[config.mk]
export PLATFORM = ihp-sg13g2
export DESIGN_NAME = quick_cpu_core
export DESIGN_NICKNAME = d
export VERILOG_FILES = /design/src/rtl/quick_cpu_core.sv
export SDC_FILE = /design/constraint.sdc
export NUM_CORES = 1
export LEC_CHECK = 0
export BUFFER_PORTS_ARGS = -buffer_cell sg13g2_buf_2
export CAP_MARGIN = 20
export CORE_ASPECT_RATIO = 1.5
export CORE_MARGIN = 25
export CORE_UTILIZATION = 40
export DETAILED_ROUTE_END_ITERATION = 10
export PLACE_DENSITY_LB_ADDON = 0.12
export REMOVE_ABC_BUFFERS = 1
export SKIP_LAST_GASP = 1
export SLEW_MARGIN = 15
export SYNTH_ARGS = -nofsm -noshare
export SYNTH_HDL_FRONTEND = slang
export SYNTH_SLANG_ARGS = --single-unit
[constraint.sdc]
create_clock -name clk -period 4.2 [get_ports clk]
set_clock_uncertainty 0.15 [all_clocks]
set_input_delay 0.42 -clock clk [delete_from_list [all_inputs] [get_ports clk]]
set_output_delay 0.42 -clock clk [all_outputs]
set_load 0.03 [all_outputs]
[src/rtl/quick_cpu_core.sv]
// Multi-cycle accumulator-free CPU: four DATA_W registers, Z/C flags, and one
// shared instruction/data memory port with a ready handshake that tolerates wait states.
module quick_cpu_core #(
    parameter int DATA_W = 8,
    parameter int ADDR_W = 8,
    parameter logic [ADDR_W-1:0] RESET_PC = '0
) (
    input  logic              clk,
    input  logic              rst,
    output logic [ADDR_W-1:0] mem_addr,
    output logic              mem_rd,
    output logic              mem_wr,
    output logic [DATA_W-1:0] mem_wdata,
    input  logic [DATA_W-1:0] mem_rdata,
    input  logic              mem_ready,
    output logic              halted,
    output logic [ADDR_W-1:0] dbg_pc,
    output logic              flag_z,
    output logic              flag_c
);

    localparam logic [3:0] OP_LD  = 4'h0;
    localparam logic [3:0] OP_ST  = 4'h1;
    localparam logic [3:0] OP_SUB = 4'h2;
    localparam logic [3:0] OP_ADD = 4'h3;
    localparam logic [3:0] OP_JZ  = 4'h4;
    localparam logic [3:0] OP_JC  = 4'h5;
    localparam logic [3:0] OP_LDI = 4'h6;
    localparam logic [3:0] OP_MOV = 4'h7;
    localparam logic [3:0] OP_AND = 4'h8;
    localparam logic [3:0] OP_OR  = 4'h9;
    localparam logic [3:0] OP_XOR = 4'hA;
    localparam logic [3:0] OP_HLT = 4'hF;

    typedef enum logic [1:0] {S_FETCH, S_EXEC, S_MEM, S_HALT} state_t;

    state_t            state;
    logic [ADDR_W-1:0] pc;
    logic [DATA_W-1:0] regs [4];
    logic [7:0]        ir;
    logic              z, c;

    logic [3:0]        op;
    logic [1:0]        le, ri;
    logic [DATA_W-1:0] a, b;
    logic [ADDR_W-1:0] pc_inc1, pc_inc2, ri_addr;
    logic [DATA_W:0]   alu_res;

    // Top bit of the result is the new carry: carry-out for ADD, borrow for SUB, 0 for logic ops.
    function automatic logic [DATA_W:0] alu(input logic [3:0] f,
                                            input logic [DATA_W-1:0] x,
                                            input logic [DATA_W-1:0] y);
        logic [DATA_W:0] r;
        case (f)
            OP_ADD:  r = {1'b0, x} + {1'b0, y};
            OP_SUB:  r = {1'b0, x} - {1'b0, y};
            OP_AND:  r = {1'b0, x & y};
            OP_OR:   r = {1'b0, x | y};
            OP_XOR:  r = {1'b0, x ^ y};
            default: r = '0;
        endcase
        return r;
    endfunction

    assign op      = ir[7:4];
    assign le      = ir[3:2];
    assign ri      = ir[1:0];
    assign a       = regs[le];
    assign b       = regs[ri];
    assign ri_addr = b[ADDR_W-1:0];
    assign pc_inc1 = pc + ADDR_W'(1);
    assign pc_inc2 = pc + ADDR_W'(2);
    assign alu_res = alu(op, a, b);

    assign halted = (state == S_HALT);
    assign dbg_pc = pc;
    assign flag_z = z;
    assign flag_c = c;

    // Request outputs depend only on state and registers, never on mem_ready/mem_rdata.
    always_comb begin
        mem_rd    = 1'b0;
        mem_wr    = 1'b0;
        mem_addr  = pc;
        mem_wdata = '0;
        case (state)
            S_FETCH: mem_rd = 1'b1;
            S_MEM: begin
                if (op == OP_ST) begin
                    mem_wr    = 1'b1;
                    mem_addr  = ri_addr;
                    mem_wdata = a;
                end else begin
                    mem_rd   = 1'b1;
                    mem_addr = (op == OP_LDI) ? pc_inc1 : ri_addr;
                end
            end
            default: ;
        endcase
    end

    always_ff @(posedge clk) begin
        if (rst) begin
            state <= S_FETCH;
            pc    <= RESET_PC;
            ir    <= '0;
            z     <= 1'b0;
            c     <= 1'b0;
            for (int i = 0; i < 4; i++) regs[i] <= '0;
        end else begin
            case (state)
                S_FETCH: begin
                    if (mem_ready) begin
                        ir    <= mem_rdata[7:0];
                        state <= S_EXEC;
                    end
                end
                S_EXEC: begin
                    state <= S_FETCH;
                    pc    <= pc_inc1;
                    case (op)
                        OP_LD, OP_ST, OP_LDI: begin
                            state <= S_MEM;
                            pc    <= pc;
                        end
                        OP_ADD, OP_SUB, OP_AND, OP_OR, OP_XOR: begin
                            regs[le] <= alu_res[DATA_W-1:0];
                            z        <= (alu_res[DATA_W-1:0] == '0);
                            c        <= alu_res[DATA_W];
                        end
                        OP_JZ:  if (a == '0) pc <= ri_addr;
                        OP_JC:  if (c) pc <= ri_addr;
                        OP_MOV: regs[le] <= b;
                        OP_HLT: begin
                            state <= S_HALT;
                            pc    <= pc;
                        end
                        default: ;
                    endcase
                end
                S_MEM: begin
                    if (mem_ready) begin
                        state <= S_FETCH;
                        case (op)
                            OP_LD: begin
                                regs[le] <= mem_rdata;
                                pc       <= pc_inc1;
                            end
                            OP_LDI: begin
                                regs[le] <= mem_rdata;
                                pc       <= pc_inc2;
                            end
                            default: pc <= pc_inc1;
                        endcase
                    end
                end
                default: ;
            endcase
        end
    end

endmodule

==> qor.yml <==
drv_fanout: 0
ys_types: 42
slowest_delay_ns: 0.44
initial_core_util_pct: 40.9
vias: 4538
avgViaCountPerCell: 6.51
yosys_warnings: 1
port_buffers: 39
path_clk_slew_ns: 0.04
grt.total_usage_pct: 6.82
cts_tree: "built"
critPathBufInv: 1
netlist_area_um2: 8710
drive_above_1_share_pct: 10.0
post-route-min-period_ns: 3.08
period_share_pct: 73.4
hold_violations: 0
gp_congestion: 0.509
die_y_um: 231
avgRoutedWirePerCell_um: 28.3
clk_path_buf_depth: 2
grt_max_degree: 9
max_cap_viol_count: 0
tapcell.inserted: 0
critPathMaxFanout: 8
antenna_found_initial: 0
cts-root-buf: "buf_8"
syn_to_final_growth_pct: 7.27
grt_pass1_vias: 4479
fp-row-count: 47
dpl.hpwl_um: 16100
grt_overflow: 0
drt_iter0_markers: 321
crit_slowest_cell: "dfrbpq_1"
outcome: "complete, no violations"
place_area_um2: 9130
cts_setup_buffers: 0
grt_pass1_wl_um: 30500
fin_nets: 710
synth-seq-cells: 56
crit_path_end_kind: "flip-flop"
tightest_slew_ns: 0.610
fmax_mhz: 324
coreArea_um2: 21300
die_area_um2: 39300
final_cell_area_um2: 9340
cts-resized-gates: 0
wl_um: 19800
path_delay_family: "compound AO/OA/AOI/OAI gates"
arrival_ns: 3.00
antenna_cells: 0
hp-class: "reg2reg"
cts_sinks: 56
htreeDepth: 3
slew_headroom_pct: 75.7
drc_errors: 0
slew_violations: 0
crit_required_ns: 4.11
synth_area_per_cell_um2: 14.4
ys_seq_area_share_pct: 31.5
hold_slack_ns: 0.157
min_from: "regs[3][5]"
rsz0062_at_grt: "no"
synth_ff_type: "dfrbpq_1"
dr.pass1.iters: 5
fin_util_pct: 43.8
setup_tns_ns: 0
power_density_nw_per_um2: 127
setup_viol: 0
worstPathCellList: "mux4_1 -> buf_1 -> or2_1 -> a21oi_1 -> nor2_1 -> a221oi_1 -> a21o_2 -> a21oi_2 -> o21ai_1 -> nand4_1 -> nor4_2 -> a21o_1"
die_x_um: 170
crit_type: "reg2reg"
ant_nets: 0
io_pins: 40
clkLatencyLatePin_ns: 0.18
start_kind: "flip-flop"
leakagePower_nw: 782
synth_cells: 605
cts_made_buffers: 9
postCtsHoldBufs: 0
peakVddDrop_mv: 4.46
## per-stage QoR
stage,power (mW),instances,worst slack [ns]
finish,1.19,697,1.12
global route,1.23,697,0.865
CTS,1.20,697,1.12
detailed placement,0.902,688,1.13
global placement,0.901,688,1.22
floorplan,0.853,603,1.63
## layer usage
layer   global-route usage [%]  wire (µm)  share of wire (%)  vias to the layer above
Metal5                       0          0                  0                        -
Metal4                   0.470       1210                6.1                        0
Metal3                    8.45       6990                 35                      144
Metal2                    19.6      11600                 58                     2086
Metal1                       -          -                  -                     2308
## synth_stat cells (all sizes together) (20+ instances only)
cell,number,area (µm²)
inv,22,120
nand2,74,544
nor3,22,221
mux2,22,399
o21ai,67,608
buf,56,651
a22oi,20,217
nor2b,34,316
nor2,35,261
a21oi,50,470
dfrbpq,56,2740
## tightest hold or removal path: stages, from the launching register on
cell and delay, ns:
dfrbpq_1 0.19, nand3_1 0.04, o21ai_1 0.04
## sequential cells by signal, summed over array words and instances, names as in the netlist, named ones only
| signal | flops |
|---|---|
| regs | 32 |
| dbg_pc | 8 |
| ir | 8 |
| state | 2 |
| flag_c | 1 |
| flag_z | 1 |
## path summary, 6_finish.rpt
path	endpoint	slack, ns	depth (start not counted)
min	regs[3][5]	0.16	2
max reg2reg	flag_z	1.12	12
min reg2reg	regs[3][5]	0.16	2
max	flag_z	1.12	12
## cell families after synthesis
family | after synthesis | synth area share, %
and+or+nand+nor | 249 | 25.6
AOI/OAI and AO/OA | 157 | 18.1
buffers and inverters | 79 | 9.02
DFF | 56 | 31.5
muxes | 38 | 11.6
xor gates and xnor gates | 25 | 4.17
other | 1 | 0.0833
## cells in the final DEF (no fill, tap or decap), drive strengths merged
cell type	netlist	final
or2	5	5
dfrbpq	56	56
or4	2	2
tiehi	1	56
a221oi	11	11
mux4	16	16
inv	22	22
nand2b	19	19
nor2b	34	34
and3	2	2
nor4	8	8
o21ai	67	67
buf	56	94
nor3	22	22
nand2	74	74
a22oi	20	20
nand3	19	19
a21oi	50	50
nand3b	4	4
xnor2	18	18
nand4	8	8
mux2	22	22
and2	13	13
xor2	7	7
nor2	35	35
a21o	9	9
or3	4	4
## layout make-up
type	instances	area, µm²
Clock buffer	9	212
Fill cell	1331	12000
Inverter	22	120
Multi-Input combinational cell	469	5170
Sequential cell	56	2740
Tie cell	56	406
Timing Repair Buffer	85	688
## power breakdown
part,internal (mW),switching [mW]
combinational,0.0602,0.0811
sequential,0.738,0.0153
clock,0.158,0.135
total,0.957,0.231
Note: power is estimated with default switching activity, not from simulation.
